Note: the PDK is modified. The flow below ran on IHP SG13G2 with a modified .lib file, in which the cells' delays, pin capacitances and power were randomly rescaled. The results are therefore not those of the original IHP SG13G2. The other PDK files (.lef, .gds, wire RC) are unchanged.

### src/rtl/traffic_light_n.sv
// Multi-direction traffic light controller with sensor-driven phase
// skipping, green extension, a freeze input and per-direction BCD timers.
//
// Parameters:
//   NUM_DIR  (2..4)      number of approach directions
//   GREEN_T  (1..99)     green phase length in time units
//   YELLOW_T (1..99)     yellow phase length in time units
//   ALLRED_T (1..99)     all-red clearance length in time units
//   TICK_DIV (1..65536)  Clk cycles per time unit
//
// Ports:
//   Clk     in   rising-edge clock
//   R       in   synchronous active-high reset (overrides HOLD)
//   SENSE   in   [NUM_DIR]   vehicle-present request per direction
//   HOLD    in   freeze prescaler, timer, state and lamps
//   GREEN   out  [NUM_DIR]   green lamp per direction
//   YELLOW  out  [NUM_DIR]   yellow lamp per direction
//   RED     out  [NUM_DIR]   red lamp per direction
//   TIME_L  out  [4*NUM_DIR] BCD units of remaining time, nibble i = dir i
//   TIME_H  out  [4*NUM_DIR] BCD tens of remaining time, same packing
//   ACTIVE  out  [2]         current or most recent non-red direction
module traffic_light_n #(
    parameter int NUM_DIR  = 2,
    parameter int GREEN_T  = 30,
    parameter int YELLOW_T = 5,
    parameter int ALLRED_T = 1,
    parameter int TICK_DIV = 1
) (
    input  logic                   Clk,
    input  logic                   R,
    input  logic [NUM_DIR-1:0]     SENSE,
    input  logic                   HOLD,
    output logic [NUM_DIR-1:0]     GREEN,
    output logic [NUM_DIR-1:0]     YELLOW,
    output logic [NUM_DIR-1:0]     RED,
    output logic [4*NUM_DIR-1:0]   TIME_L,
    output logic [4*NUM_DIR-1:0]   TIME_H,
    output logic [1:0]             ACTIVE
);

    typedef enum logic [1:0] {
        ST_GREEN  = 2'd0,
        ST_YELLOW = 2'd1,
        ST_ALLRED = 2'd2
    } state_t;

    localparam logic [15:0] PRE_MAX = 16'(TICK_DIV - 1);
    localparam logic [6:0]  GT      = 7'(GREEN_T);
    localparam logic [6:0]  YT      = 7'(YELLOW_T);
    localparam logic [6:0]  AT      = 7'(ALLRED_T);

    // Lamp and digit images loaded by reset: GREEN(0) with GREEN_T shown.
    localparam logic [NUM_DIR-1:0]   RST_G  = NUM_DIR'(1);
    localparam logic [NUM_DIR-1:0]   RST_R  = ~RST_G;
    localparam logic [4*NUM_DIR-1:0] RST_TL = (4*NUM_DIR)'(GREEN_T % 10);
    localparam logic [4*NUM_DIR-1:0] RST_TH = (4*NUM_DIR)'(GREEN_T / 10);

    state_t      r_state;
    state_t      w_state_nxt;
    logic [6:0]  r_rem;
    logic [6:0]  w_rem_nxt;
    logic [1:0]  r_active;
    logic [1:0]  w_active_nxt;
    logic [15:0] r_pre;
    logic [15:0] w_pre_nxt;
    logic        w_tick;

    logic [NUM_DIR-1:0] w_self;
    logic               w_others;
    logic [3:0]         w_sense4;
    logic [1:0]         w_next_dir;

    logic [NUM_DIR-1:0]   w_green;
    logic [NUM_DIR-1:0]   w_yellow;
    logic [NUM_DIR-1:0]   w_red;
    logic [4*NUM_DIR-1:0] w_tl;
    logic [4*NUM_DIR-1:0] w_th;
    logic [3:0]           w_tens;
    logic [3:0]           w_units;

    assign w_tick   = (r_pre == PRE_MAX);
    assign w_sense4 = 4'(SENSE);

    always_comb begin
        w_self = '0;
        for (int k = 0; k < NUM_DIR; k++) begin
            w_self[k] = (2'(k) == r_active);
        end
    end

    // Any request from a direction other than the one holding green.
    assign w_others = |(SENSE & ~w_self);

    // Cyclic search i+1 .. i+NUM_DIR-1 for the first requesting direction;
    // falls back to (i+1) mod NUM_DIR when nobody is waiting.
    always_comb begin
        logic [2:0] w_cand;
        logic       w_found;
        w_cand     = '0;
        w_found    = 1'b0;
        w_next_dir = '0;
        for (int k = 1; k < NUM_DIR; k++) begin
            w_cand = {1'b0, r_active} + 3'(k);
            if (w_cand >= 3'(NUM_DIR)) begin
                w_cand = w_cand - 3'(NUM_DIR);
            end
            if (k == 1) begin
                w_next_dir = w_cand[1:0];
            end
            if (!w_found && w_sense4[w_cand[1:0]]) begin
                w_found    = 1'b1;
                w_next_dir = w_cand[1:0];
            end
        end
    end

    // Phase sequencing. A phase ends on the tick that finds REM==1, so a
    // phase loaded with N lasts exactly N ticks.
    always_comb begin
        w_state_nxt  = r_state;
        w_rem_nxt    = r_rem;
        w_active_nxt = r_active;
        w_pre_nxt    = r_pre;
        if (!HOLD) begin
            w_pre_nxt = w_tick ? 16'd0 : r_pre + 16'd1;
            if (w_tick) begin
                if (r_rem > 7'd1) begin
                    w_rem_nxt = r_rem - 7'd1;
                end else begin
                    unique case (r_state)
                        ST_GREEN: begin
                            if (w_others) begin
                                w_state_nxt = ST_YELLOW;
                                w_rem_nxt   = YT;
                            end else begin
                                w_rem_nxt   = GT;
                            end
                        end
                        ST_YELLOW: begin
                            w_state_nxt = ST_ALLRED;
                            w_rem_nxt   = AT;
                        end
                        ST_ALLRED: begin
                            w_state_nxt  = ST_GREEN;
                            w_rem_nxt    = GT;
                            w_active_nxt = w_next_dir;
                        end
                        default: begin
                            w_state_nxt  = ST_GREEN;
                            w_rem_nxt    = GT;
                            w_active_nxt = 2'd0;
                        end
                    endcase
                end
            end
        end
    end

    assign w_tens  = 4'(w_rem_nxt / 7'd10);
    assign w_units = 4'(w_rem_nxt % 7'd10);

    // Lamp and digit images are decoded from the next state so the output
    // registers update in the same edge as the state they describe.
    always_comb begin
        w_green  = '0;
        w_yellow = '0;
        w_red    = '1;
        w_tl     = '0;
        w_th     = '0;
        for (int k = 0; k < NUM_DIR; k++) begin
            if (2'(k) == w_active_nxt) begin
                w_green[k]    = (w_state_nxt == ST_GREEN);
                w_yellow[k]   = (w_state_nxt == ST_YELLOW);
                w_red[k]      = !(w_green[k] || w_yellow[k]);
                w_tl[4*k +: 4] = w_units;
                w_th[4*k +: 4] = w_tens;
            end
        end
    end

    always_ff @(posedge Clk) begin
        if (R) begin
            r_state  <= ST_GREEN;
            r_rem    <= GT;
            r_active <= 2'd0;
            r_pre    <= 16'd0;
            GREEN    <= RST_G;
            YELLOW   <= '0;
            RED      <= RST_R;
            TIME_L   <= RST_TL;
            TIME_H   <= RST_TH;
            ACTIVE   <= 2'd0;
        end else begin
            r_state  <= w_state_nxt;
            r_rem    <= w_rem_nxt;
            r_active <= w_active_nxt;
            r_pre    <= w_pre_nxt;
            GREEN    <= w_green;
            YELLOW   <= w_yellow;
            RED      <= w_red;
            TIME_L   <= w_tl;
            TIME_H   <= w_th;
            ACTIVE   <= w_active_nxt;
        end
    end

endmodule
### config.mk
export PLATFORM = ihp-sg13g2
export DESIGN_NAME = traffic_light_n
export DESIGN_NICKNAME = d
export VERILOG_FILES = /design/src/rtl/traffic_light_n.sv
export SDC_FILE = /design/constraint.sdc
export NUM_CORES = 1
export LEC_CHECK = 0
export ABC_AREA = 1
export BUFFER_PORTS_ARGS = -buffer_cell sg13g2_buf_2
export CORE_UTILIZATION = 37
export CTS_BUF_LIST = sg13g2_buf_8 sg13g2_buf_16
export DETAILED_ROUTE_END_ITERATION = 12
export LIB_FILES = /design/modified/sg13g2_stdcell_typ_1p20V_25C.lib
export SLEW_MARGIN = 20
export SYNTH_ARGS = -nofsm -noshare
export SYNTH_HDL_FRONTEND = slang
export SYNTH_SLANG_ARGS = --single-unit
### constraint.sdc
create_clock -name Clk -period 2 [get_ports Clk]
set_input_delay 0.4 -clock Clk [delete_from_list [all_inputs] [get_ports Clk]]
set_output_delay 0.4 -clock Clk [all_outputs]
set_load 0.01 [all_outputs]
### ihp-sg13g2_excerpts/config.mk
# Some lines of ihp-sg13g2/config.mk
# A value set with ?= is a default, which the design's own settings replace.
export DONT_USE_CELLS += \
sg13g2_lgcp_1 \
sg13g2_sighold \
sg13g2_slgcp_1 \
sg13g2_dfrbp_2
export IO_PLACER_V ?= Metal2
export IO_PLACER_H ?= Metal3
export CORE_MARGIN ?= 17.5
export PLACE_DENSITY ?= 0.65
export MIN_ROUTING_LAYER    ?= Metal2
export MAX_ROUTING_LAYER    ?= Metal5
### ihp-sg13g2_excerpts/tech.lef
# Some lines of ihp-sg13g2/lef/sg13g2_tech.lef
LAYER Metal2
  TYPE ROUTING ;
  DIRECTION VERTICAL ;
  PITCH 0.48 ;
  WIDTH 0.20 ;
END Metal2
LAYER Metal3
  TYPE ROUTING ;
  DIRECTION HORIZONTAL ;
  PITCH 0.42 ;
  WIDTH 0.20 ;
END Metal3
LAYER Metal4
  TYPE ROUTING ;
  DIRECTION VERTICAL ;
  PITCH 0.48 ;
  WIDTH 0.20 ;
END Metal4
LAYER Metal5
  TYPE ROUTING ;
  DIRECTION HORIZONTAL ;
  PITCH 0.42 ;
  WIDTH 0.20 ;
END Metal5
# Some lines of ihp-sg13g2/lef/sg13g2_stdcell.lef
SITE CoreSite
  CLASS CORE ;
  SIZE 0.48 BY 3.78 ;
END CoreSite
### ihp-sg13g2_excerpts/setRC.tcl
# Some lines of ihp-sg13g2/setRC.tcl
# Resistance in kohm and capacitance in pF, per um of wire. Final timing uses extracted values instead.
set_layer_rc -layer Metal2 -resistance 2.53519E-03 -capacitance 1.69121E-04
set_layer_rc -layer Metal3 -resistance 1.54329E-03 -capacitance 1.82832E-04
set_layer_rc -layer Metal4 -resistance 6.31424E-04 -capacitance 1.66454E-04
set_layer_rc -layer Metal5 -resistance 6.84051E-04 -capacitance 8.57431E-05
set_wire_rc -signal -resistance 2.07259E-03 -capacitance 1.73072E-04
set_wire_rc -clock -resistance 2.48603E-03 -capacitance 1.44812E-04
### ihp-sg13g2_excerpts/modified/cells.lib
/* modified .lib: these are not the original PDK's values */
/* An excerpt, not the whole library; the values are the modified ones that the flow read. Cells:
   for some kinds of gate, the type with the most instances after synthesis (run 1). It also covers
   part of the worst setup path after layout (run 1). Delay tables are given for some arcs of that
   path, cut to the rows and columns near its slews and loads. Further tables are examples, with
   their first few index points only. Everything else is left out. */
/* /design/modified/sg13g2_stdcell_typ_1p20V_25C.lib (modified) */
library (sg13g2_stdcell_typ_1p20V_25C) {
  delay_model : table_lookup;
  capacitive_load_unit (1,pf);
  leakage_power_unit : "1pW";
  time_unit : "1ns";
  voltage_unit : "1V";
  nom_voltage : 1.2;
  power_lut_template (POWER_7x7ds1) {
    variable_1 : input_transition_time;
    variable_2 : total_output_net_capacitance;
  }
  lu_table_template (TIMING_DELAY_7x7ds1) {
    variable_1 : input_net_transition;
    variable_2 : total_output_net_capacitance;
  }
  power_lut_template (passive_POWER_7x1ds1) {
    variable_1 : input_transition_time;
  }
  cell (sg13g2_a21oi_1) {
    area : 9.072;
    cell_leakage_power : 171.716;
    pin (Y) {
      direction : "output";
      function : "!((A1*A2)+B1)";
      timing () {
        related_pin : "A1";
        timing_sense : negative_unate;
        timing_type : combinational;
        cell_rise (TIMING_DELAY_7x7ds1) {
          index_1 ("0.0186, 0.0966, 0.174");
          index_2 ("0.001, 0.0234, 0.039");
          values ( \
            "0.0464411, 0.176916, 0.266049", \
            "0.0719213, 0.20905, 0.298603", \
            "0.0858692, 0.236067, 0.326759" \
          );
        }
      }
    }
    pin (A1) {
      direction : "input";
      capacitance : 0.00226044;
      rise_capacitance : 0.00223944;
      fall_capacitance : 0.00228144;
    }
    pin (A2) {
      direction : "input";
      capacitance : 0.00228712;
      rise_capacitance : 0.00232187;
      fall_capacitance : 0.00225237;
    }
    pin (B1) {
      direction : "input";
      capacitance : 0.00215872;
      rise_capacitance : 0.0022116;
      fall_capacitance : 0.00210584;
    }
  }
  cell (sg13g2_buf_1) {
    area : 7.2576;
    cell_leakage_power : 199.674;
    pin (X) {
      direction : "output";
      function : "A";
    }
    pin (A) {
      direction : "input";
      capacitance : 0.00217285;
      rise_capacitance : 0.00220102;
      fall_capacitance : 0.00214469;
    }
  }
  cell (sg13g2_buf_2) {
    area : 9.072;
    pin (X) {
      direction : "output";
      function : "A";
      timing () {
        related_pin : "A";
        timing_sense : positive_unate;
        timing_type : combinational;
        cell_fall (TIMING_DELAY_7x7ds1) {
          index_1 ("0.0186, 0.0966");
          index_2 ("0.001, 0.0468");
          values ( \
            "0.0518905, 0.104183", \
            "0.0827294, 0.136127" \
          );
        }
      }
    }
    pin (A) {
      direction : "input";
      capacitance : 0.00251449;
      rise_capacitance : 0.00255648;
      fall_capacitance : 0.0024725;
    }
  }
  cell (sg13g2_dfrbpq_1) {
    area : 48.9888;
    cell_leakage_power : 556.462;
    pin (Q) {
      direction : "output";
      function : "IQ";
      timing () {
        related_pin : "CLK";
        timing_sense : non_unate;
        timing_type : rising_edge;
        cell_rise (TIMING_DELAY_7x7ds1) {
          index_1 ("0.0186, 0.0966");
          index_2 ("0.001, 0.0234");
          values ( \
            "0.151623, 0.214909", \
            "0.188067, 0.251911" \
          );
        }
      }
    }
    pin (CLK) {
      direction : "input";
      capacitance : 0.00218805;
      rise_capacitance : 0.00234579;
      fall_capacitance : 0.00200402;
      internal_power () {
        rise_power (passive_POWER_7x1ds1) {
          index_1 ("0.0186, 0.0966");
          values ( \
            "0.0164597, 0.0158841" \
          );
        }
      }
    }
    pin (D) {
      direction : "input";
      capacitance : 0.0011215;
      rise_capacitance : 0.00111353;
      fall_capacitance : 0.00112948;
    }
    pin (RESET_B) {
      direction : "input";
      capacitance : 0.00401846;
      rise_capacitance : 0.00402631;
      fall_capacitance : 0.00401192;
    }
    ff (IQ,IQN) {
      clear : "RESET_B'";
      clocked_on : "CLK";
      next_state : "D";
    }
  }
  cell (sg13g2_inv_1) {
    area : 5.4432;
    cell_leakage_power : 66.1534;
    pin (Y) {
      direction : "output";
      function : "!(A)";
      internal_power () {
        related_pin : "A";
        rise_power (POWER_7x7ds1) {
          index_1 ("0.0186, 0.0966, 0.174");
          index_2 ("0.001, 0.0234, 0.039");
          values ( \
            "0.0021409, 0.00275307, 0.00274465", \
            "0.00214027, 0.0024123, 0.00252039", \
            "0.00239897, 0.00233376, 0.00239906" \
          );
        }
      }
    }
    pin (A) {
      direction : "input";
      capacitance : 0.00278143;
      rise_capacitance : 0.00283162;
      fall_capacitance : 0.00273124;
    }
  }
  cell (sg13g2_inv_2) {
    area : 7.2576;
    pin (Y) {
      direction : "output";
      function : "!(A)";
      timing () {
        related_pin : "A";
        timing_sense : negative_unate;
        timing_type : combinational;
        cell_rise (TIMING_DELAY_7x7ds1) {
          index_1 ("0.0186, 0.0966");
          index_2 ("0.001, 0.0468");
          values ( \
            "0.0171665, 0.08093", \
            "0.032317, 0.121647" \
          );
        }
      }
    }
    pin (A) {
      direction : "input";
      capacitance : 0.00550463;
      rise_capacitance : 0.00560311;
      fall_capacitance : 0.00540615;
    }
  }
  cell (sg13g2_nand2_1) {
    area : 7.2576;
    cell_leakage_power : 86.1203;
    pin (Y) {
      direction : "output";
      function : "!(A*B)";
      timing () {
        related_pin : "A";
        timing_sense : negative_unate;
        timing_type : combinational;
        cell_fall (TIMING_DELAY_7x7ds1) {
          index_1 ("0.0186, 0.0966");
          index_2 ("0.001, 0.0234");
          values ( \
            "0.0177881, 0.0732438", \
            "0.0312294, 0.0977034" \
          );
        }
      }
      internal_power () {
        related_pin : "B";
        rise_power (POWER_7x7ds1) {
          index_1 ("0.0186, 0.0966");
          index_2 ("0.001, 0.0234, 0.039");
          values ( \
            "0.00255114, 0.0027441, 0.00271182", \
            "0.00235163, 0.00256606, 0.00257286" \
          );
        }
      }
    }
    pin (A) {
      direction : "input";
      capacitance : 0.00242418;
      rise_capacitance : 0.00245922;
      fall_capacitance : 0.00238914;
    }
    pin (B) {
      direction : "input";
      capacitance : 0.00250162;
      rise_capacitance : 0.00260067;
      fall_capacitance : 0.00240257;
    }
  }
  cell (sg13g2_nand2_2) {
    area : 10.8864;
    pin (Y) {
      direction : "output";
      function : "!(A*B)";
      timing () {
        related_pin : "A";
        timing_sense : negative_unate;
        timing_type : combinational;
        cell_fall (TIMING_DELAY_7x7ds1) {
          index_1 ("0.0186, 0.0966");
          index_2 ("0.001, 0.0468, 0.078");
          values ( \
            "0.0163778, 0.0758073, 0.115041", \
            "0.0287119, 0.100232, 0.139943" \
          );
        }
      }
    }
    pin (A) {
      direction : "input";
      capacitance : 0.00469696;
      rise_capacitance : 0.00477474;
      fall_capacitance : 0.00461919;
    }
    pin (B) {
      direction : "input";
      capacitance : 0.00479903;
      rise_capacitance : 0.00499994;
      fall_capacitance : 0.00459812;
    }
  }
  cell (sg13g2_nand3_1) {
    area : 9.072;
    pin (Y) {
      direction : "output";
      function : "!(A*B*C)";
      timing () {
        related_pin : "A";
        timing_sense : negative_unate;
        timing_type : combinational;
        cell_fall (TIMING_DELAY_7x7ds1) {
          index_1 ("0.0186, 0.0966");
          index_2 ("0.001, 0.0234, 0.039");
          values ( \
            "0.0259185, 0.106343, 0.161251", \
            "0.0409582, 0.128078, 0.183298" \
          );
        }
      }
    }
    pin (A) {
      direction : "input";
      capacitance : 0.00241901;
      rise_capacitance : 0.00244922;
      fall_capacitance : 0.00238879;
    }
    pin (B) {
      direction : "input";
      capacitance : 0.00252797;
      rise_capacitance : 0.00261652;
      fall_capacitance : 0.00243942;
    }
    pin (C) {
      direction : "input";
      capacitance : 0.0025025;
      rise_capacitance : 0.00260421;
      fall_capacitance : 0.0024008;
    }
  }
  cell (sg13g2_nor2_1) {
    area : 7.2576;
    cell_leakage_power : 134.336;
    pin (Y) {
      direction : "output";
      function : "!(A+B)";
    }
    pin (A) {
      direction : "input";
      capacitance : 0.00194604;
      rise_capacitance : 0.0019278;
      fall_capacitance : 0.00196428;
    }
    pin (B) {
      direction : "input";
      capacitance : 0.0018682;
      rise_capacitance : 0.00191537;
      fall_capacitance : 0.00182102;
    }
  }
  cell (sg13g2_nor2_2) {
    area : 10.8864;
    pin (Y) {
      direction : "output";
      function : "!(A+B)";
      timing () {
        related_pin : "A";
        timing_sense : negative_unate;
        timing_type : combinational;
        cell_rise (TIMING_DELAY_7x7ds1) {
          index_1 ("0.0186, 0.0966");
          index_2 ("0.001, 0.0234, 0.039");
          values ( \
            "0.0374249, 0.100893, 0.143982", \
            "0.0595917, 0.130053, 0.173898" \
          );
        }
      }
    }
    pin (A) {
      direction : "input";
      capacitance : 0.00371412;
      rise_capacitance : 0.00368486;
      fall_capacitance : 0.00374339;
    }
    pin (B) {
      direction : "input";
      capacitance : 0.00358676;
      rise_capacitance : 0.00368072;
      fall_capacitance : 0.00349281;
    }
  }
  cell (sg13g2_o21ai_1) {
    area : 9.072;
    cell_leakage_power : 189.96;
    pin (Y) {
      direction : "output";
      function : "!((A1+A2)*B1)";
      timing () {
        related_pin : "A1";
        timing_sense : negative_unate;
        timing_type : combinational;
        cell_rise (TIMING_DELAY_7x7ds1) {
          index_1 ("0.0186, 0.0966, 0.174");
          index_2 ("0.001, 0.0234");
          values ( \
            "0.0581521, 0.194555", \
            "0.082953, 0.222748", \
            "0.0990791, 0.246876" \
          );
        }
      }
    }
    pin (A1) {
      direction : "input";
      capacitance : 0.00276467;
      rise_capacitance : 0.00284063;
      fall_capacitance : 0.00268871;
    }
    pin (A2) {
      direction : "input";
      capacitance : 0.00273929;
      rise_capacitance : 0.00289258;
      fall_capacitance : 0.002586;
    }
    pin (B1) {
      direction : "input";
      capacitance : 0.0026319;
      rise_capacitance : 0.00270569;
      fall_capacitance : 0.0025581;
    }
  }
  cell (sg13g2_or2_1) {
    area : 9.072;
    cell_leakage_power : 109.15;
    pin (X) {
      direction : "output";
      function : "(A+B)";
      timing () {
        related_pin : "A";
        timing_sense : positive_unate;
        timing_type : combinational;
        cell_rise (TIMING_DELAY_7x7ds1) {
          index_1 ("0.0186, 0.0966, 0.174");
          index_2 ("0.001, 0.0234");
          values ( \
            "0.0417114, 0.0905323", \
            "0.0692125, 0.118421", \
            "0.0869478, 0.136799" \
          );
        }
      }
    }
    pin (A) {
      direction : "input";
      capacitance : 0.0021725;
      rise_capacitance : 0.00216418;
      fall_capacitance : 0.00218081;
    }
    pin (B) {
      direction : "input";
      capacitance : 0.00202147;
      rise_capacitance : 0.00206708;
      fall_capacitance : 0.00197584;
    }
  }
  cell (sg13g2_tiehi) {
    area : 7.2576;
    cell_leakage_power : 101.035;
    pin (L_HI) {
      direction : "output";
      function : "1";
    }
  }
  cell (sg13g2_xnor2_1) {
    area : 14.5152;
    cell_leakage_power : 202.558;
    pin (Y) {
      direction : "output";
      function : "!(A^B)";
      timing () {
        related_pin : "A";
        timing_sense : non_unate;
        timing_type : combinational;
        cell_rise (TIMING_DELAY_7x7ds1) {
          index_1 ("0.0186, 0.0966");
          index_2 ("0.001, 0.0234, 0.039");
          values ( \
            "0.0364454, 0.124898, 0.185152", \
            "0.0548983, 0.146451, 0.206949" \
          );
        }
      }
    }
    pin (A) {
      direction : "input";
      capacitance : 0.00382282;
      rise_capacitance : 0.00384539;
      fall_capacitance : 0.00380025;
    }
    pin (B) {
      direction : "input";
      capacitance : 0.00346005;
      rise_capacitance : 0.00347453;
      fall_capacitance : 0.00344557;
    }
  }
}
# results with the modified .lib
* The excerpt's cells in the synthesized netlist (run 1)
** Instances and area
- nand2_1 :: count 66, area of all instances 479.0 sq um
- inv_1 :: count 62, area of all instances 337.5 sq um
- dfrbpq_1 :: count 49, area of all instances 2400.5 sq um
- nor2_1 :: count 28, area of all instances 203.2 sq um
- nand3_1 :: count 26, area of all instances 235.9 sq um
- nand2_2 :: count 13, area of all instances 141.5 sq um
- o21ai_1 :: count 13, area of all instances 117.9 sq um
- a21oi_1 :: count 10, area of all instances 90.7 sq um
- inv_2 :: count 9, area of all instances 65.3 sq um
- nor2_2 :: count 8, area of all instances 87.1 sq um
- or2_1 :: count 3, area of all instances 27.2 sq um
- xnor2_1 :: count 2, area of all instances 29.0 sq um
- buf_1 :: count 2, area of all instances 14.5 sq um
- tiehi :: count 1, area of all instances 7.3 sq um
- other types (9) :: count 25, area of all instances 261.3 sq um
- all cells :: count 317, area of all instances 4497.9 sq um

* Slew, load and delay along the final worst setup path (run 1)
Extracted parasitics: loads include the wires, and delays are computed at the effective capacitance, not at the whole load.
** Launch
- Kind :: input to register
- Input arrival :: 0.4000 ns
** Arc by arc
- buf_2 :: timing arc A to X, edge in and out fall to fall, input wire delay 0.0000 ns, input slew 0.0001 ns, load 0.0198 pF, cell delay 0.0658 ns
- inv_2 :: timing arc A to Y, edge in and out fall to rise, input wire delay 0.0001 ns, input slew 0.0353 ns, load 0.0098 pF, cell delay 0.0337 ns
- nand2_1 :: timing arc B to Y, edge in and out rise to fall, input wire delay 0.0001 ns, input slew 0.0281 ns, load 0.0056 pF, cell delay 0.0338 ns
- nor2_2 :: timing arc A to Y, edge in and out fall to rise, input wire delay 0.0001 ns, input slew 0.0287 ns, load 0.0131 pF, cell delay 0.0751 ns
- nand4_1 :: timing arc B to Y, edge in and out rise to fall, input wire delay 0.0000 ns, input slew 0.0666 ns, load 0.0090 pF, cell delay 0.0897 ns
- inv_1 :: timing arc A to Y, edge in and out fall to rise, input wire delay 0.0000 ns, input slew 0.0783 ns, load 0.0117 pF, cell delay 0.0714 ns
- nand2_1 :: timing arc A to Y, edge in and out rise to fall, input wire delay 0.0001 ns, input slew 0.0613 ns, load 0.0034 pF, cell delay 0.0316 ns
- nand2b_1 :: timing arc B to Y, edge in and out fall to rise, input wire delay 0.0000 ns, input slew 0.0228 ns, load 0.0031 pF, cell delay 0.0198 ns
- nand3_1 :: timing arc A to Y, edge in and out rise to fall, input wire delay 0.0000 ns, input slew 0.0160 ns, load 0.0136 pF, cell delay 0.0703 ns
- inv_2 :: timing arc A to Y, edge in and out fall to rise, input wire delay 0.0002 ns, input slew 0.0773 ns, load 0.0171 pF, cell delay 0.0576 ns
- nand2_1 :: timing arc A to Y, edge in and out rise to fall, input wire delay 0.0001 ns, input slew 0.0484 ns, load 0.0042 pF, cell delay 0.0315 ns
- inv_1 :: timing arc A to Y, edge in and out fall to rise, input wire delay 0.0000 ns, input slew 0.0238 ns, load 0.0070 pF, cell delay 0.0379 ns
- [4 not listed]
- nand2_1 :: timing arc A to Y, edge in and out rise to fall, input wire delay 0.0000 ns, input slew 0.0152 ns, load 0.0067 pF, cell delay 0.0311 ns
- nand2_1 :: timing arc A to Y, edge in and out fall to rise, input wire delay 0.0001 ns, input slew 0.0287 ns, load 0.0089 pF, cell delay 0.0290 ns
- nand2_2 :: timing arc A to Y, edge in and out rise to fall, input wire delay 0.0000 ns, input slew 0.0302 ns, load 0.0199 pF, cell delay 0.0433 ns
- nand2_2 :: timing arc A to Y, edge in and out fall to rise, input wire delay 0.0003 ns, input slew 0.0421 ns, load 0.0093 pF, cell delay 0.0232 ns
- nand2_1 :: timing arc A to Y, edge in and out rise to fall, input wire delay 0.0001 ns, input slew 0.0218 ns, load 0.0037 pF, cell delay 0.0251 ns
- nand2_1 :: timing arc A to Y, edge in and out fall to rise, input wire delay 0.0000 ns, input slew 0.0195 ns, load 0.0070 pF, cell delay 0.0237 ns
- nand2_1 :: timing arc A to Y, edge in and out rise to fall, input wire delay 0.0001 ns, input slew 0.0247 ns, load 0.0091 pF, cell delay 0.0392 ns
- nand2_2 :: timing arc A to Y, edge in and out fall to rise, input wire delay 0.0001 ns, input slew 0.0367 ns, load 0.0155 pF, cell delay 0.0280 ns
- nand2_2 :: timing arc A to Y, edge in and out rise to fall, input wire delay 0.0002 ns, input slew 0.0319 ns, load 0.0087 pF, cell delay 0.0287 ns
- nand2_1 :: timing arc A to Y, edge in and out fall to rise, input wire delay 0.0000 ns, input slew 0.0238 ns, load 0.0101 pF, cell delay 0.0298 ns
- nand2_1 :: timing arc A to Y, edge in and out rise to fall, input wire delay 0.0002 ns, input slew 0.0319 ns, load 0.0040 pF, cell delay 0.0276 ns
- inv_1 :: timing arc A to Y, edge in and out fall to rise, input wire delay 0.0000 ns, input slew 0.0256 ns, load 0.0034 pF, cell delay 0.0284 ns
** At the end point
- Arrival time :: 1.4907 ns
- Data required time :: 2.0306 ns
- Setup slack :: 0.5399 ns

# results with the modified .lib
==> results of run 1 <==
[layout make-up]
class	count	share of cell area (%)
repair buffers	31	5.15
clock buffers	9	3.96
multi-input cells	194	31.2
flip-flops and latches	49	44.8
clock inverters	7	0.711
inverters	71	7.52
tie cells	49	6.64
[state kept, by name (all words and copies together), names as in the netlist]
signal and flops:
r_active 2, TIME_L 8, r_state 2, TIME_H 8, YELLOW 2, r_pre 16
r_rem 7, RED 2, GREEN 2
[metrics by stage]
| stage | hold slack, ns | instance area [um2] | power, W |
|---|---|---|---|
| 2_1_floorplan | 0.256 | 4850 | 0.00209 |
| 3_3_place_gp | 0.270 | 5110 | 0.00212 |
| 3_5_place_dp | 0.272 | 5110 | 0.00212 |
| 4_1_cts | 0.279 | 5360 | 0.00280 |
| 5_1_grt | 0.301 | 5360 | 0.00286 |
| 6_report | 0.281 | 5360 | 0.00279 |
[metal layers]
layer   vias to the layer above  GRT usage, %  part of all wire [%]
Metal2                      847          12.4                    56
Metal1                     1134             -                     -
Metal5                        -             0                     0
Metal3                       15          7.36                    43
Metal4                        0             0                  0.61
[worst paths after layout]
check / from / to / slack (ns) / cells past startpoint
max: HOLD / TIME_L[1] / 0.54 / 28
min: r_pre[8] / r_pre[8] / 0.28 / 2
max reg2reg: r_rem[1] / TIME_L[1] / 0.64 / 26
min reg2reg: r_pre[8] / r_pre[8] / 0.28 / 2
[power breakdown]
part	total, W	switching [W]	internal [W]
logic	0.000111	0.0000629	0.0000480
registers	0.00200	0.00000619	0.00199
clock network	0.000680	0.000227	0.000452
total	0.00279	0.000296	0.00249
[worst max-delay path, stage by stage]
cell and delay [ns]:
buf_2 0.07, inv_2 0.03, nand2_1 0.03, nor2_2 0.08, nand4_1 0.09, inv_1 0.07
nand2_1 0.03, nand2b_1 0.02, nand3_1 0.07, inv_2 0.06, nand2_1 0.03, inv_1 0.04
nand2_1 0.04, nand2_2 0.02, nand2_2 0.03, nand2_1 0.02, nand2_1 0.03, nand2_1 0.03
nand2_2 0.04, nand2_2 0.02, nand2_1 0.03, nand2_1 0.02, nand2_1 0.04, nand2_2 0.03
nand2_2 0.03, nand2_1 0.03, nand2_1 0.03, inv_1 0.03
[cell usage in the layout, fill, tap and decap left out, drive strengths merged]
cell and instances:
nor4 2, xnor2 2, or2 3, dfrbpq 49, o21ai 13, nor3 4
a21oi 11, nand4 4, nor2 36, buf 40, nand3 26, nand3b 1
nand2 79, nand2b 10, nor2b 1, a21o 2, inv 78, tiehi 49
[cell families after synthesis]
logic type / after synthesis / share of synthesized area, %
and+or+nand+nor: 166 / 31.0
buffers and inverters: 73 / 9.28
DFF: 49 / 53.4
AOI/OAI and AO/OA: 26 / 5.53
xor gates and xnor gates: 2 / 0.645
other: 1 / 0.161
==> flow_summary.toml, run 1 <==
[clocking]
clockBufferDepth = 2
cts_tree = "built"
cts_buffers = 9
h-tree-depth = 3
cts-resized-gates = 0
root_buffer = "buf_8"
cts_hold_buf = 0
cts_setup_buffers = 0
cts.reportedPaths.clkPinSlew_ns = 0.03
cts.sinks = 49
worstSkewPairLatency_ns = 0.14

[placement]
portBuffers = 28
dpl_worst_slack_ns = 0.404
place_inst = 394
hpwlAfterDp_um = 5520
gp_congestion = 0.496

[layout]
fillers = 727
finalNonFillerCells = 410
final_layout_size_suffix_gt1_share_pct = 16.8
nNetsFinal = 410
regArea_um2 = 2400
area_growth_syn_to_layout_pct = 19.1
multi_input_area_um2 = 1670
fin_util_pct = 46.1
n_antenna_cell = 0

[routing]
metal2Wirelength_um = 3890
postRouteWirelength_um = 6930
antenna_left = 0
route.detailed.drc = 0
vias = 1996
dr_wl_metal4_um = 42
wl_per_cell_um = 16.9
drtPass1Iterations = 4
wl_metal3_um = 3000
drt-initial-drc-count = 82
viasPerCell = 4.87

[pwr]
powerDensity_nw_per_um2 = 521
ir_drop_mv = 7.19
leakage_nw = 687

[floorplan]
row_count = 28
io_pins = 29
die_width_um = 145
die_h_um = 145
core_um2 = 11600
die_area_um2 = 21100
start_util_pct = 38.7
n_tap_cell = 0

[timing]
report.final.slew_viol_count = 0
tightestPinTransition_ns = 0.139
setup_ws_ns = 0.540
drv_fanout = 0
timing.final.crit_period_ns = 1.46
final.period_utilization_pct = 73.0
skew_ns = 0.00441
setup_viol = 0
maxSlewHeadroom_pct = 94.5
tns_ns = 0
finalHoldViolCount = 0
max_freq_ghz = 0.685
rsz0062_at_grt = "no"

[setup_path]
worstSetupEndpointType = "register"
startpoint_type = "input pin"
critical_path_required_ns = 2.03
cp_max_fo = 5
arrival_ns = 1.49
worstSetupPathType = "input pin to register"

[grt]
antenna_found_initial = 0
grt_usage_pct = 4.79
grt_pass1_wl_um = 11600
grt_remaining_overflow = 0
grt_pass1_vias = 2041
grt_max_degree = 9

[run]
maxCapViolations = 0

[synth]
synth-seq-area-share_pct = 53.4
yosysTopAreaCell = "dfrbpq_1"
yosysWarningCount = 1
netlist.area_leader.share_pct = 53.4
synth_area_leaders = "dfrbpq_1 (53%), nand2_1 (11%), inv_1 (7.5%)"
synth_cells = 317
synthTopCellsByCount = "nand2_1 (66), inv_1 (62), dfrbpq_1 (49), nor2_1 (28), nand3_1 (26)"
synth-seq-cells = 49
synth.avg_cell_area_um2 = 14.2
synth_area_um2 = 4500
synthDistinctLibCells = 23
yosysMostFrequentCell = "nand2_1"
synthFlopType = "dfrbpq_1"

[hold_path]
hp-class = "register to register"

[status]
outcome = "complete, no violations"
No activity file was read; power rests on OpenSTA's default activity.
==> run 2: changes to the inputs <==
ABC_AREA = 0   (was 1)
clock period = 1.25 ns   (was 2 ns; I/O delays follow)
# results with the modified .lib
==> flow_summary.toml, run 2 <==
[setup_path]
startpoint_type = "register"
timing.rr.end = "TIME_L[3]"
cp_max_fo = 7
critical_path_required_ns = 1.28
r2r_start = "r_pre[10]"
arrival_ns = 1.57
r2r_setup_slack_ns = -0.29
worstSetupEndpointType = "register"
worstSetupPathType = "register to register"
r2r_cells = 11

[pwr]
seqPwrFrac_pct = 67.0
p_switching_w = 0.000592
leakage_nw = 729
p_total_w = 0.00480
power_frac_comb_pct = 10.5
p_int_w = 0.00421
p_sw_share_pct = 12.3
ir_drop_mv = 8.87
powerDensity_nw_per_um2 = 702
p_clk_share_pct = 22.5

[timing]
maxSlewHeadroom_pct = 90.8
timing.final.crit_period_ns = 1.54
report.final.slew_viol_count = 0
setup_viol = 22
skew_ns = 0.00318
max_freq_ghz = 0.651
tightestPinTransition_ns = 0.231
finalHoldViolCount = 0
drv_fanout = 0
rsz0062_at_grt = "yes"
setup_ws_ns = -0.287
final.period_utilization_pct = 123

[routing]
metal2Wirelength_um = 5300
route.detailed.drc = 0
wl_metal3_um = 4110
drtPass1Iterations = 4
postRouteWirelength_um = 9720
viasPerCell = 5.34
antenna_left = 0
drt-initial-drc-count = 149
wl_per_cell_um = 19.5
dr_wl_metal4_um = 309
vias = 2658

[layout]
fin_util_pct = 51.9
regArea_um2 = 2400
layout_commonest_cell = "buf_1"
reg_top3 = "r_pre (16), TIME_H (8), TIME_L (8)"
final_layout_size_suffix_gt1_share_pct = 24.9
n_antenna_cell = 0
largest_reg_flops = 16
layout_common_cells = "buf_1 (85), buf_2 (54), tiehi (49), dfrbpq_1 (48), nor2_1 (31)"
nNetsFinal = 498
fin_area_um2 = 6840
fillers = 760
largest-register = "r_pre"
multi_input_area_um2 = 2460
area_growth_syn_to_layout_pct = 36.0

[synth]
synthFlopType = "dfrbpq_1"
synth-seq-cells = 49
synth-seq-area-share_pct = 47.7
synth_area_leaders = "dfrbpq_1 (48%), nor2_1 (5.8%), nand2_1 (3.9%)"
synthTopCellsByCount = "dfrbpq_1 (49), nor2_1 (40), nand2_1 (27), and2_1 (19), o21ai_1 (15)"
synth_cells = 300
synth.avg_cell_area_um2 = 16.8
synthDistinctLibCells = 38
synth_area_um2 = 5030
yosysTopAreaCell = "dfrbpq_1"
netlist.area_leader.share_pct = 47.7
yosysWarningCount = 1
yosysMostFrequentCell = "dfrbpq_1"

[floorplan]
n_tap_cell = 0
die_h_um = 152
io_pins = 29
core_um2 = 13200
row_count = 30
die_width_um = 152
start_util_pct = 38.2
die_area_um2 = 23000

[grt]
grt_pass1_wl_um = 15500
grt_usage_pct = 5.75
grt_remaining_overflow = 0
grt_pass1_vias = 2626
grt_max_degree = 9
antenna_found_initial = 0

[clocking]
h-tree-depth = 3
cts.reportedPaths.clkPinSlew_ns = 0.03
worstSkewPairLatency_ns = 0.14
cts_hold_buf = 0
root_buffer = "buf_8"
cts_buffers = 9
cts_tree = "built"
clockBufferDepth = 2
cts.sinks = 49

[status]
outcome = "complete, but fails checks"
violations = "negative setup slack"

[placement]
hpwlAfterDp_um = 7130
portBuffers = 28
gp_congestion = 0.480
place_area_um2 = 6090

[hold_path]
hp-class = "input pin to register"
hold-path-endpoint = "r_pre[0]"
holdCritStartpoint = "HOLD"
holdPathStages = 3

[run]
maxCapViolations = 0
## run 2: cell types whose count changed in the layout (fill, tap and decap cells not counted), moves of 9 or more
cell | previous run | this run
nand2_1 | 66 | 25
xnor2_1 | 2 | 11
buf_1 | 3 | 85
inv_1 | 69 | 15
and2_1 | 0 | 15
nand2_2 | 13 | 4
buf_2 | 28 | 54
nand3_1 | 26 | 11
## run 2: final cells by class
type / instances / area share, %
Tie cell: 49 / 5.20
Inverter: 12 / 1.06
Multi-Input combinational cell: 224 / 36.0
Sequential cell: 49 / 35.1
Clock inverter: 7 / 0.557
Clock buffer: 9 / 3.10
Timing Repair Buffer: 148 / 19.0
## run 2: through the flow
step           hold slack [ns]  cells  setup slack, ns  setup TNS, ns
2_1_floorplan            0.256    348           -0.169          -1.30
3_3_place_gp             0.320    453           -0.359          -4.51
3_5_place_dp             0.321    453           -0.347          -4.84
4_1_cts                  0.299    490           -0.230          -2.90
5_1_grt                  0.315    498           -0.375          -5.82
6_report                 0.314    498           -0.287          -3.73
## run 2: worst max-delay path by stage
stage                     end       from  cells past startpoint  slack [ns]
CTS                 TIME_H[1]  r_pre[15]                      9       -0.23
detailed placement  TIME_L[3]   SENSE[1]                     11       -0.35
global placement    TIME_H[1]   SENSE[1]                     10       -0.36
finish              TIME_L[3]  r_pre[10]                     11       -0.29
floorplan           TIME_H[0]   r_pre[6]                     13       -0.17
global route        TIME_H[4]   r_pre[0]                     12       -0.37
## run 2: repair_timing
item,CTS,global route
setup buffers,22,18
resized for setup,19,43
endpoints found under the setup margin,23,28
pin swaps,23,33
endpoints found under the hold margin,0,0
gates cloned,0,0
## run 2: power groups by stage
stage	registers [W]	logic (W)	clock network, W
2_1_floorplan	0.00325	0.000271	0
6_report	0.00322	0.000505	0.00108
5_1_grt	0.00322	0.000559	0.00117
3_5_place_dp	0.00324	0.000421	0
4_1_cts	0.00322	0.000476	0.00111
3_3_place_gp	0.00324	0.000413	0
## run 2: cells by family after synthesis
group | after synthesis | share of synthesized area, %
buf+inv | 26 | 6.53
mux | 7 | 2.60
flops | 49 | 47.7
other cells | 1 | 0.144
xor+xnor | 18 | 5.19
simple gates | 156 | 28.4
compound gates | 43 | 9.38
## run 2: worst max-delay path: stages, from the launching register on
cell,delay [ns]
dfrbpq_1,0.17
or4_1,0.18
or3_2,0.17
or2_1,0.12
buf_1,0.07
o21ai_1,0.10
buf_2,0.10
nand2b_1,0.07
nor2_1,0.07
mux2_1,0.13
a221oi_1,0.18
nor2_1,0.06
## run 2: layer usage
metal   share of wire (%)  global-route usage [%]  up-vias
Metal1                  -                       -     1414
Metal2                 55                    15.1     1174
Metal3                 42                    8.69       70
Metal4                3.2                       0        0
Metal5                  0                       0        -
==> run 3: changes to the inputs <==
CAP_MARGIN = 5   (was default)
PLACE_DENSITY = 0.59   (was default)
clock period = 1.6 ns   (was 1.25 ns; I/O delays follow)
# results with the modified .lib
==> flow_summary.toml, run 3 (same netlist as run 2, synthesis figures left out) <==
[timing]
timing.final.crit_period_ns = 1.51
tightestPinTransition_ns = 0.191
skew_ns = 0.00317
setup_ws_ns = 0.0928
holdWs_ns = 0.282
max_freq_ghz = 0.663
tns_ns = 0
setup_viol = 0
drv_fanout = 0
finalHoldViolCount = 0
maxSlewHeadroom_pct = 92.4
rsz0062_at_grt = "yes"
final.period_utilization_pct = 94.2
report.final.slew_viol_count = 0

[clocking]
cts_tree = "built"
clockBufferDepth = 2
cts_buffers = 9
root_buffer = "buf_8"
cts.sinks = 49
cts_hold_buf = 0
h-tree-depth = 3
cts.reportedPaths.clkPinSlew_ns = 0.02
worstSkewPairLatency_ns = 0.14

[placement]
gp_congestion = 0.497
portBuffers = 28
dpl_worst_slack_ns = -0.0665
hpwlAfterDp_um = 6810
place_inst = 411
place_area_um2 = 5770

[layout]
area_growth_syn_to_layout_pct = 21.4
finalNonFillerCells = 431
layout_commonest_cell = "tiehi"
layout_common_cells = "tiehi (49), dfrbpq_1 (46), nor2_1 (40), buf_2 (39), buf_1 (39)"
fin_area_um2 = 6110
n_antenna_cell = 0
nNetsFinal = 431
reg_top3 = "r_pre (16), TIME_H (8), TIME_L (8)"
largest-register = "r_pre"
largest_reg_flops = 16
final_layout_size_suffix_gt1_share_pct = 17.9

[grt]
antenna_found_initial = 0
grt_pass1_vias = 2347
grt_usage_pct = 5.26
grt_remaining_overflow = 0
grt_max_degree = 9
grt_pass1_wl_um = 14100

[routing]
route.detailed.drc = 0
postRouteWirelength_um = 8660
drt-initial-drc-count = 125
viasPerCell = 5.36
antenna_left = 0
vias = 2312
wl_per_cell_um = 20.1
drtPass1Iterations = 4

[hold_path]
hp-class = "register to register"
holdPathStages = 2
holdCritStartpoint = "r_pre[6]"
hold-path-endpoint = "r_pre[6]"

[setup_path]
arrival_ns = 1.54
worstSetupPathType = "register to register"
critical_path_required_ns = 1.63
r2r_cells = 10
worstSetupEndpointType = "register"
startpoint_type = "register"
cp_max_fo = 7
r2r_setup_slack_ns = 0.09
timing.rr.end = "TIME_H[1]"
r2r_start = "r_pre[6]"

[status]
outcome = "complete, no violations"

[floorplan]
core_um2 = 13200
n_tap_cell = 0
start_util_pct = 38.2
io_pins = 29
die_h_um = 152
die_area_um2 = 23000
row_count = 30
die_width_um = 152

[pwr]
powerDensity_nw_per_um2 = 603
ir_drop_mv = 8.52
leakage_nw = 771

[run]
maxCapViolations = 0
## run 3: cell types whose count changed in the layout (fill, tap and decap cells not counted), moves of 6 or more
| cell | change |
|---|---|
| buf_8 | -6 |
| nor3_2 | -6 |
| nor2_1 | +9 |
| nor2_2 | -9 |
| buf_2 | -15 |
| nor3_1 | +6 |
| buf_1 | -46 |
## run 3: worst max-delay path, stage by stage, from the launching register on
cell and delay (ns):
dfrbpq_2 0.18, or4_1 0.17, or3_1 0.16, nor3_2 0.09, mux2_2 0.23, buf_4 0.08, nand2_1 0.03, nor2_1 0.03
a21o_1 0.10, a221oi_1 0.17, a21o_1 0.14
## run 3: where the power goes
part           total [W]  internal [W]  switching [W]
registers        0.00252       0.00251      0.0000131
clock network   0.000849      0.000565       0.000284
logic           0.000314      0.000169       0.000144
## run 3: cell type report
| cell class | instances | area, um2 |
|---|---|---|
| Inverter | 12 | 68.9 |
| Fill cell | 843 | 7070 |
| Clock buffer | 9 | 212 |
| Timing Repair Buffer | 81 | 689 |
| Sequential cell | 49 | 2410 |
| Multi-Input combinational cell | 224 | 2340 |
| Tie cell | 49 | 356 |
| Clock inverter | 7 | 38.1 |
## run 3: repair_timing
| item | CTS | global route |
|---|---|---|
| endpoints found under the setup margin | 0 | 10 |
| gates resized for setup | 0 | 12 |
| setup buffers | 0 | 4 |
## run 3: worst max path at each step
stage / cells past startpoint / to / slack (ns) / startpoint
after floorplan: 11 / TIME_H[1] / 0.08 / HOLD
after global placement: 11 / TIME_H[1] / -0.07 / HOLD
after detailed placement: 11 / TIME_H[1] / -0.07 / HOLD
after CTS: 10 / TIME_H[1] / 0.05 / r_pre[1]
after global routing: 10 / TIME_H[1] / -0.009 / r_pre[11]
final: 10 / TIME_H[1] / 0.09 / r_pre[6]
## run 3: metal layers
layer	GRT usage [%]	wire length (um)	part of all wire, %
Metal3	8.27	3810	44
Metal2	13.4	4660	54
Metal5	0	0	0
Metal4	0	193	2.2
## run 3: per-stage QoR
step	total power, W	util [%]
2_1_floorplan	0.00274	-
3_3_place_gp	0.00284	43.8
3_5_place_dp	0.00284	43.8
4_1_cts	0.00370	45.7
5_1_grt	0.00380	46.3
6_report	0.00368	46.3
